**config.mk**
```make
export PLATFORM = asap7
export DESIGN_NAME = mem_wb_writeback
export DESIGN_NICKNAME = d
export VERILOG_FILES = /design/src/rtl/mem_wb_writeback.sv
export SDC_FILE = /design/constraint.sdc
export NUM_CORES = 1
export LEC_CHECK = 0
export BUFFER_PORTS_ARGS = -buffer_cell BUFx3_ASAP7_75t_R
export CAP_MARGIN = 30
export CORE_MARGIN = 1
export CORE_UTILIZATION = 54
export CORNER = TC
export DETAILED_ROUTE_END_ITERATION = 12
export HOLD_SLACK_MARGIN = 10.0
export PLACE_DENSITY = 0.83
export RECOVER_POWER = 50
export SKIP_CTS_REPAIR_TIMING = 1
export SYNTH_ARGS = -nofsm -noshare
export SYNTH_HDL_FRONTEND = slang
export SYNTH_SLANG_ARGS = --single-unit
```
**constraint.sdc**
```tcl
# times in ps, capacitances in fF
create_clock -name clk -period 640 [get_ports clk]
set_input_delay 128 -clock clk [delete_from_list [all_inputs] [get_ports clk]]
set_output_delay 128 -clock clk [all_outputs]
set_load 0.5 [all_outputs]
```
**src/rtl/mem_wb_writeback.sv**
```systemverilog
// rtl/mem_wb_writeback.sv - MEM/WB pipeline register with load align and writeback select (optional WB_RETIRE_CNT_EN retire counter)
module mem_wb_writeback #(
    parameter int DATA_W = 32,
    parameter int REG_AW = 5
) (
    input  logic              clk,
    input  logic              reset,
    input  logic              in_valid,
    input  logic              in_stall,
    input  logic              in_flush,
    input  logic              in_regwrite,
    input  logic [REG_AW-1:0] in_dest,
    input  logic [1:0]        in_wb_sel,
    input  logic [1:0]        in_ld_size,
    input  logic              in_ld_signed,
    input  logic [DATA_W-1:0] in_alu_result,
    input  logic [DATA_W-1:0] in_pc,
    input  logic [DATA_W-1:0] mem_rdata,
    output logic              reg_write_en,
    output logic [REG_AW-1:0] reg_write_dest,
    output logic [DATA_W-1:0] reg_write_data,
    output logic              wb_valid,
`ifdef WB_RETIRE_CNT_EN
    output logic [31:0]       retire_count,
`endif
    output logic              wb_misalign
);

    logic              wb_regwrite;
    logic [REG_AW-1:0] wb_dest;
    logic [1:0]        wb_sel;
    logic [1:0]        wb_ld_size;
    logic              wb_ld_signed;
    logic [DATA_W-1:0] wb_alu;
    logic [DATA_W-1:0] wb_pc;

    logic [1:0]        off;
    logic [7:0]        byte_lane;
    logic [15:0]       half_lane;
    logic [DATA_W-1:0] load_data;
    logic              is_load;

    // WB register: reset clears everything, flush only kills the slot, stall freezes
    always_ff @(posedge clk) begin
        if (reset) begin
            wb_valid     <= 1'b0;
            wb_regwrite  <= 1'b0;
            wb_dest      <= '0;
            wb_sel       <= 2'b00;
            wb_ld_size   <= 2'b00;
            wb_ld_signed <= 1'b0;
            wb_alu       <= '0;
            wb_pc        <= '0;
        end else if (in_flush) begin
            wb_valid     <= 1'b0;
        end else if (!in_stall) begin
            wb_valid     <= in_valid;
            wb_regwrite  <= in_regwrite;
            wb_dest      <= in_dest;
            wb_sel       <= in_wb_sel;
            wb_ld_size   <= in_ld_size;
            wb_ld_signed <= in_ld_signed;
            wb_alu       <= in_alu_result;
            wb_pc        <= in_pc;
        end
    end

    // Big-endian lane extraction and extension of the loaded word
    always_comb begin
        off       = wb_alu[1:0];
        byte_lane = 8'h00;
        case (off)
            2'd0:    byte_lane = mem_rdata[31:24];
            2'd1:    byte_lane = mem_rdata[23:16];
            2'd2:    byte_lane = mem_rdata[15:8];
            default: byte_lane = mem_rdata[7:0];
        endcase
        half_lane = off[1] ? mem_rdata[15:0] : mem_rdata[31:16];
        case (wb_ld_size)
            2'b00:   load_data = {{(DATA_W-8){wb_ld_signed & byte_lane[7]}}, byte_lane};
            2'b01:   load_data = {{(DATA_W-16){wb_ld_signed & half_lane[15]}}, half_lane};
            default: load_data = mem_rdata;
        endcase
    end

    // Writeback select, misalign detection and register-file write port
    always_comb begin
        is_load     = (wb_sel == 2'b01);
        wb_misalign = wb_valid & is_load &
                      (((wb_ld_size == 2'b01) & off[0]) | (wb_ld_size[1] & (off != 2'b00)));
        case (wb_sel)
            2'b01:   reg_write_data = load_data;
            2'b10:   reg_write_data = wb_pc + DATA_W'(8);
            default: reg_write_data = wb_alu;
        endcase
        reg_write_dest = wb_dest;
        reg_write_en   = wb_valid & wb_regwrite & (wb_dest != '0) & !wb_misalign;
    end

`ifdef WB_RETIRE_CNT_EN
    // Count instructions leaving WB; flush does not clear the running total
    always_ff @(posedge clk) begin
        if (reset)
            retire_count <= 32'd0;
        else if (wb_valid & !in_stall & !wb_misalign)
            retire_count <= retire_count + 32'd1;
    end
`endif

endmodule

```
==> Word-level counts from Yosys, hierarchy flattened <==
Index checks and enable logic that the tools add are counted.
{ "word_totals": {"out_inout_bits": 40, "in_bits": 112, "reg_bits": 76, "wordCells": 37, "memories": 0, "latchBits": 0, "mem_bits_ro": 0, "ramBits": 0} }
{ "classes": {"bitwise": 12, "n_eq_ne": 5, "div": 0, "reduce_logical": 7, "order_cmp": 0, "addsub": 1, "mul": 0, "mux": 4, "shifts": 0} }
{ "op_table": {"columns": ["operator", "n"], "rows": [
  ["$pmux 32 s2", 2],
  ["$add 32x4->32 const B", 1],
  ["$pmux 8 s3", 1],
  ["$mux 16", 1],
  ["$and 1x1->1", 9],
  ["$eq 2x1->1 const B", 3],
  ["$reduce_bool 5->1", 1],
  ["$eq 2x2->1 const B", 2],
  ["$logic_not 2->1", 2],
  ["$not 1->1", 2],
  ["$reduce_and 2->1", 1],
  ["$reduce_bool 2->1", 1],
  ["$reduce_or 2->1", 1],
  ["$logic_not 1->1", 1],
  ["$or 1x1->1", 1]
]} }

==> Longest topological paths before layout <==
Gate-level depths: netlist of run 1.
{ "depth": {"ltp_word": 6, "mapped_depth": 7, "ltp_nobuf": 5} }

==> Least setup slack after synthesis of run 1 <==
Ideal clock, no wire load.
{ "synth_path": {"path_type": "input -> output", "startpoint": "in mem_rdata[31]", "endpoint": "out reg_write_data[19]", "path_stages": 6, "t_required_ps": 512.0, "path_slack_ps": 216.8, "n_path_buf": 1, "t_arrival_ps": 295.2, "cell_sequence": "AND2x2 -> AO211x2 -> AO21x1 -> AND3x1 -> BUFx2 -> AO211x2"} }
{ "synth_between": {"elab_chain_len": 4, "word_cells_on_any_way": 6, "classes_between": "mux (4); bitwise (2)"} }
{ "synth_lines": {"columns": ["element", "line_no", "rtl"], "rows": [
  ["from (decl)", "18", "input logic [DATA_W-1:0] mem_rdata,"],
  ["$pmux 8 s3 or $mux 16 (tied branches)", "72, 78", null],
  ["$and 1x1->1, on equally long branches", "80, 81", null],
  ["$pmux 32 s2 (*)", "79", "case (wb_ld_size)"],
  ["$pmux 32 s2 (*)", "91", "case (wb_sel)"],
  ["to (decl)", "21", "output logic [DATA_W-1:0] reg_write_data,"]
]} }
Mark *: on every way between the ends. The rest lies on a longest branch, timed or not.

==> Worst setup path after layout of run 1 <==
{ "layout_path": {"startpoint": "reg wb_pc[3]", "endpoint": "out reg_write_data[20]"} }
{ "layout_between": {"elab_chain_len": 2} }
{ "layout_lines": {"columns": ["element", "line_no", "rtl"], "rows": [
  ["from (decl)", "35", "logic [DATA_W-1:0] wb_pc;"],
  ["from (signal assigned)", "64", "wb_pc <= in_pc;"],
  ["$add 32x4->32", "93", "2'b10: reg_write_data = wb_pc + DATA_W'(8);"],
  ["$pmux 32 s2", "91", null]
]} }
No other way between the ends.

==> summary.txt, run 1 <==
Run status
  • Status: finished, violations left
  • Failing checks: capacitance limit, slew limit

Detailed routing
  • Uppermost layer routed: M5
  • WL M4: 231 um
  • M3 wire length: 798 um
  • Drt pass-1 iters: 6
  • Iteration-0 DRC Markers: 207
  • Via count: 5881
  • Routed M2 length: 633 um
  • Vias per cell: 7.85
  • WL/cell: 2.33 um
  • Drt total wl: 1.75 mm
  • Antenna violation net count after detailed routing: 0
  • DRC: 0

Timing
  • Fin. max-slew vios: 151
  • Final Skew: 0 ps
  • Final setup TNS: 0 ps
  • RSZ-0062 raised after global routing: false
  • Period Utilization, post-route: 89.2%
  • Fin. Hold Viols: 0
  • Worst hold slack: 82.7 ps
  • Final setup viols: 0
  • Slew at the pin with the worst max-slew slack: 667 ps
  • Crit path time final: 571 ps
  • Max Fclk: 1750 MHz
  • Headroom to the max-slew limit: -109%
  • PnR worst setup slack: 69.3 ps

Final layout
  • Fin area: 82.2 sq um
  • Layout overhead on the synthesized area: 20.3%
  • Core Util, Final: 66.5%
  • Layout cell share with drive strength beyond 1: 46.6%
  • N_diodes: 0
  • Final layout net count: 775
  • Final Non-Filler Cells: 749

Clocking
  • CTS max path bufs: 2
  • CTS Buf Count: 9
  • CTS tree: done
  • Clock Latency Late Sink: 64 ps
  • CTS clk-pin slew, worst paths: 24 ps
  • CTS sink cnt: 76
  • Root Driver: BUFx4
  • H-tree depth: 3

Floorplanning
  • Die Area: 176 sq um
  • Die extent in x: 13.2 um
  • CORE AREA: 124 sq um
  • # rows: 41
  • Top Ports: 152
  • Initial Util: 55.2%
  • Die Ht: 13.2 um

Logic synthesis
  • Post-Syn Nets: 659
  • Synth cell count leaders: NAND2x1 (87), OA211x2 (79), DFFHQNx1 (76)
  • FF+latch count, synth: 76
  • Synth unique cells: 30
  • Largest area contributor in the netlist: DFFHQNx1
  • Synth top area share: 32.4%
  • Cells after Synth: 547
  • Ys flop type: DFFHQNx1
  • Mapped Avg Cell Area: 0.125 sq um
  • Ys Warns: 1
  • Post-synth design cell area: 68.3 sq um
  • Async SR Flop Fraction: 0%
  • Top cells by area, synth: DFFHQNx1 (32%), OA211x2 (13%), NAND2x1 (11%)
  • Seq/Total Area, Yosys: 32.4%
  • Count leader, synth: NAND2x1

Critical path
  • Critical Path Max Stage Delay: 81 ps
  • WP data arrival: 443 ps
  • CP startpoint kind: flop
  • Worst path most repeated cell: OR4x1
  • Critical path buffers and inverters: 1
  • Crit Path Max Fanout: 12
  • CP endpoint kind: output port
  • Critical path's slowest cell: OR4x1
  • Data required time of the worst path: 512 ps
  • Family with the most delay on the worst path: simple AND/OR/NAND/NOR gates
  • Crit path cell chain: OR4x1 > OR4x1 > OR3x1 > OA211x2 > OR4x1 > BUFx3
  • CP Class: reg2out

Job
  • Maximum capacitance violations: 1

Place
  • Final Wtd Congestion: 0.571
  • Hpwl dp: 1.31 mm
  • Placement Setup Slack: 146 ps
  • IO Port Bufs: 151
  • Post-DP Area: 80.7 sq um
  • Placed cell count: 734

GRT
  • Global-route wire length before repair: 2.73 mm
  • GRT Util Overall: 12.1%
  • Vias in the first global route: 5516
  • Overflow after GRT: 0
  • Largest net degree at the start of global routing: 151

Power
  • Pwr Density: 4340 mW/mm^2
  • VDD IR-drop max: 3.36 mV
  • Final Power: 0.357 mW
  • Static Leak: 71.8 nW

Hold path
  • Hold Path Class: reg2reg
## area by class of cell
cell class                 count  area [sq um]
multi-input combinational    380          40.7
sequential                    76          22.2
timing repair buffer         154          13.4
tap                           82          2.39
clock inverter                 3         0.219
fill                         669          41.5
clock buffer                  12          1.44
inverter                      42          1.85
## path summary, 6_finish.rpt
kind	from	end	slack, ps	cells after the start
max	wb_pc[3]	reg_write_data[20]	69	6
min	wb_alu[29]	wb_alu[29]	83	2
max reg2reg	wb_ld_size[1]	wb_ld_size[1]	453	2
min reg2reg	wb_alu[29]	wb_alu[29]	83	2
## sequential cells by signal (all words and copies together), names as in the netlist
signal          cells
wb_sel              2
wb_alu             32
wb_valid            1
wb_pc              32
wb_ld_signed        1
wb_ld_size          2
reg_write_dest      5
wb_regwrite         1
## kinds of logic after synthesis
kind of cell	after synthesis	share of synthesized area (%)
flops	76	32.4
compound gates	200	34.9
buf+inv	91	7.98
xor+xnor	9	2.11
simple gates	171	22.6
## placed cells by master, fill, tap and decap left out
cell type / n
AND2x2: 16
AND3x1: 10
AND5x1: 2
AO211x2: 7
AO21x1: 30
AO221x1: 12
AO222x2: 2
AO22x1: 9
AO32x1: 22
AOI211x1: 2
AOI21x1: 5
AOI22x1: 1
BUFx10: 2
BUFx2: 2
BUFx3: 152
BUFx4: 9
BUFx4f: 1
DFFHQNx1: 76
INVx1: 41
INVx2: 1
INVx3: 3
NAND2x1: 87
NAND3x1: 1
NOR2x1: 5
NOR3x1: 1
OA211x2: 79
OA21x2: 20
OAI21x1: 7
OAI22x1: 4
OR2x2: 8
OR3x1: 25
OR4x1: 13
OR5x1: 3
XNOR2x2: 3
XOR2x2: 6
## power by group
part / switching [mW] / total [mW] / internal (mW)
clock network: 0.0494 / 0.0924 / 0.0430
registers: 0.0116 / 0.162 / 0.151
logic: 0.0399 / 0.102 / 0.0619
## per-layer routing
layer | vias up | global-route usage, %
M1 | 2238 | -
M2 | 3094 | 27.4
M3 | 466 | 22.6
M4 | 83 | 4.88
M5 | 0 | 4.55
M6 | 0 | 0
M7 | - | 0
## worst reg2reg max path, stage by stage (launching register included)
cell and delay (ps):
DFFHQNx1 108, NAND2x1 19, OA211x2 57
Note: power is estimated with default switching activity, not from simulation.
==> run 2, diff against run 1 <==
--- a/config.mk
+++ b/config.mk
@@ -12,6 +12,7 @@
 export CORNER = TC
 export DETAILED_ROUTE_END_ITERATION = 12
 export HOLD_SLACK_MARGIN = 10.0
+export MAX_ROUTING_LAYER = M5
 export PLACE_DENSITY = 0.83
 export RECOVER_POWER = 50
 export SKIP_CTS_REPAIR_TIMING = 1
==> run 2 against run 1 <==
  * The flow finishes with violations (slew limit)
  * First-iteration DRC count fell by 0.97%
  * Largest power group unchanged
  * Routed wire length rose by 0.63%
  * Combinational power fell by 4%
  * Core utilization rose by 0.083 points
  * Cell count rose by 0.13%
  * Highest routed layer unchanged
  * Global-route usage rose by 3.9 points
==> summary.txt, run 2 (synthesis results as in run 1) <==
Critical path
  • Data required time of the worst path: 512 ps (about the same)
  • Worst path most repeated cell: OR4x1
  • Crit Reg-Reg Startpoint: wb_ld_size[1]
  • CP Class: reg2out
  • Critical Path Max Stage Delay: 83 ps (+2 ps)
  • Reg2reg setup slack: 466 ps (+13 ps)
  • Crit path cell chain: OR4x1 > OR4x1 > OR3x1 > OA211x2 > OR4x1 > BUFx3
  • Critical R2R Capture: wb_ld_size[1]
  • CP endpoint kind: output port
  • R2R cell count: 2 (unchanged)
  • Critical path's slowest cell: OR4x1
  • Crit Path Max Fanout: 12 (unchanged)
  • CP startpoint kind: flop
  • WP data arrival: 445 ps (+3 ps)

Final layout
  • Commonest non-fill, non-tap cell in the layout: BUFx3
  • Area of the multi-input gates: 40.7 sq um (unchanged)
  • Layout overhead on the synthesized area: 20.5%
  • Most frequent cells in the layout: BUFx3 (145), NAND2x1 (87), OA211x2 (79)
  • N_diodes: 0 (unchanged)
  • Final layout net count: 776 (+0.13%)
  • Layout cell share with drive strength beyond 1: 46.6% (-0.070 points)
  • Fill cells: 691 (+3.3%)
  • Register area: 22.2 sq um (unchanged)

Clocking
  • CTS sink cnt: 76 (unchanged)
  • Root Driver: BUFx4
  • CTS clk-pin slew, worst paths: 24 ps (about the same)
  • CTS max path bufs: 2 (unchanged)
  • H-tree depth: 3 (unchanged)
  • CTS tree: done
  • Clock Latency Late Sink: 65 ps (about the same)
  • CTS Buf Count: 9 (unchanged)

GRT
  • Overflow after GRT: 0 (unchanged)
  • GRT Util Overall: 15.9% (+3.9 points)
  • Largest net degree at the start of global routing: 76 (-50%)
  • Vias in the first global route: 5489 (-0.49%)
  • Global-route wire length before repair: 2.76 mm (+1.1%)

Detailed routing
  • Via count: 5902 (+0.36%)
  • Drt pass-1 iters: 4 (-2)
  • Vias per cell: 7.87 (+0.22%)
  • WL/cell: 2.34 um (+0.50%)
  • Drt total wl: 1.76 mm (+0.63%)
  • Iteration-0 DRC Markers: 205 (-0.97%)
  • M3 wire length: 812 um (+1.8%)
  • Antenna violation net count after detailed routing: 0 (unchanged)
  • DRC: 0 (unchanged)
  • Routed M2 length: 636 um (+0.47%)
  • WL M4: 225 um (-2.6%)

Timing
  • RSZ-0062 raised after global routing: false
  • Max Fclk: 1740 MHz (-0.44%)
  • Worst hold slack: 82.7 ps (-0.0555 ps)
  • Fin. Hold Viols: 0 (unchanged)
  • Final Skew: 0 ps (unchanged)
  • Crit path time final: 573 ps (+2.51 ps)
  • Slew at the pin with the worst max-slew slack: 393 ps (-274 ps)
  • Final setup TNS: 0 ps (unchanged)
  • Period Utilization, post-route: 89.6% (+0.39 points)
  • Headroom to the max-slew limit: -22.9% (+86 points)
  • Final setup viols: 0 (unchanged)
  • Fin. max-slew vios: 76 (-50%)

Floorplanning
  • Initial Util: 55.2% (unchanged)
  • Die extent in x: 13.2 um (unchanged)
  • CORE AREA: 124 sq um (unchanged)
  • Die Area: 176 sq um (unchanged)
  • # rows: 41 (unchanged)
  • Top Ports: 152 (unchanged)
  • Die Ht: 13.2 um (unchanged)

Power
  • Pwr Density: 4280 mW/mm^2 (-1.2%)
  • Reg power frac: 46.1% (+0.6 points)
  • Static Leak: 71.9 nW (+0.11%)
  • NetSw: 0.100 mW (-0.36%)
  • Combinational share of power: 27.8% (-0.8 points)
  • VDD IR-drop max: 2.75 mV (-18%)
  • Clock power frac: 26.1% (+0.2 points)
  • Switching share of total power: 28.5% (+0.21 points)
  • Int Pwr: 0.252 mW (-1.4%)

Run status
  • Status: finished, violations left
  • Failing checks: slew limit

Hold path
  • Hold Path Class: reg2reg
  • Launch point of the worst hold path: wb_alu[21]
  • WHS Path Cells: 2 (unchanged)
  • Worst Hold End: wb_alu[21]

Place
  • IO Port Bufs: 151 (unchanged)
  • Final Wtd Congestion: 0.621 (+8.7%)
  • Hpwl dp: 1.33 mm (+1.5%)

Job
  • Maximum capacitance violations: 0 (-1)
[run 2: changes by cell type in the layout (fill, tap and decap cells not counted)]
cell	before	now
BUFx2	2	8
INVx2	1	0
INVx1	41	42
BUFx3	152	145
BUFx6f	0	2
[run 2: final cells by class]
cell class	instances	area share (%)
Tap cell	82	2.90
Sequential cell	76	26.9
Timing Repair Buffer	155	16.5
Clock buffer	12	1.75
Multi-Input combinational cell	380	49.5
Clock inverter	3	0.266
Inverter	42	2.23
[run 2: routing by layer]
layer  up-vias  GRT usage [%]  part of all wire (%)
M3         484           23.0                    46
M7           -              -                     0
M5           0           4.13                   4.7
M4          93           4.77                    13
M1        2240              -                     -
M6           0              -                     0
M2        3085           28.1                    36
[run 2: worst max path at each step]
stage | start | endpoint | slack (ps)
2_1_floorplan | mem_rdata[31] | reg_write_data[19] | 217
3_3_place_gp | wb_pc[3] | reg_write_data[20] | 150
3_5_place_dp | wb_pc[3] | reg_write_data[20] | 142
4_1_cts | wb_pc[3] | reg_write_data[20] | 69
5_1_grt | wb_pc[3] | reg_write_data[20] | 52
6_report | wb_pc[3] | reg_write_data[20] | 67
[run 2: metrics by stage]
step	util [%]	total power [mW]	area, sq um	setup slack, ps	cells
after floorplan	-	0.231	68.3	217	547
after global placement	65.3	0.264	80.8	150	735
after detailed placement	65.3	0.265	80.8	142	735
after CTS	66.6	0.353	82.5	68.7	750
after global routing	66.5	0.364	82.3	52.3	750
final	66.5	0.353	82.3	66.7	750
[run 2: power by group through the flow]
| stage | clock network [mW] | registers (mW) | logic, mW |
|---|---|---|---|
| global route | 0.0979 | 0.163 | 0.102 |
| global placement | 0 | 0.168 | 0.0967 |
| detailed placement | 0 | 0.168 | 0.0974 |
| CTS | 0.0927 | 0.162 | 0.0979 |
| floorplan | 0 | 0.165 | 0.0667 |
| finish | 0.0919 | 0.163 | 0.0982 |
[run 2: critical path: cells and delay by family, from the launching register on]
family	cells	cell delay, ps
buffers and inverters	1	20
flip-flops	1	77
AND/OR/NAND/NOR	4	243
AO/OA/AOI/OAI	1	38
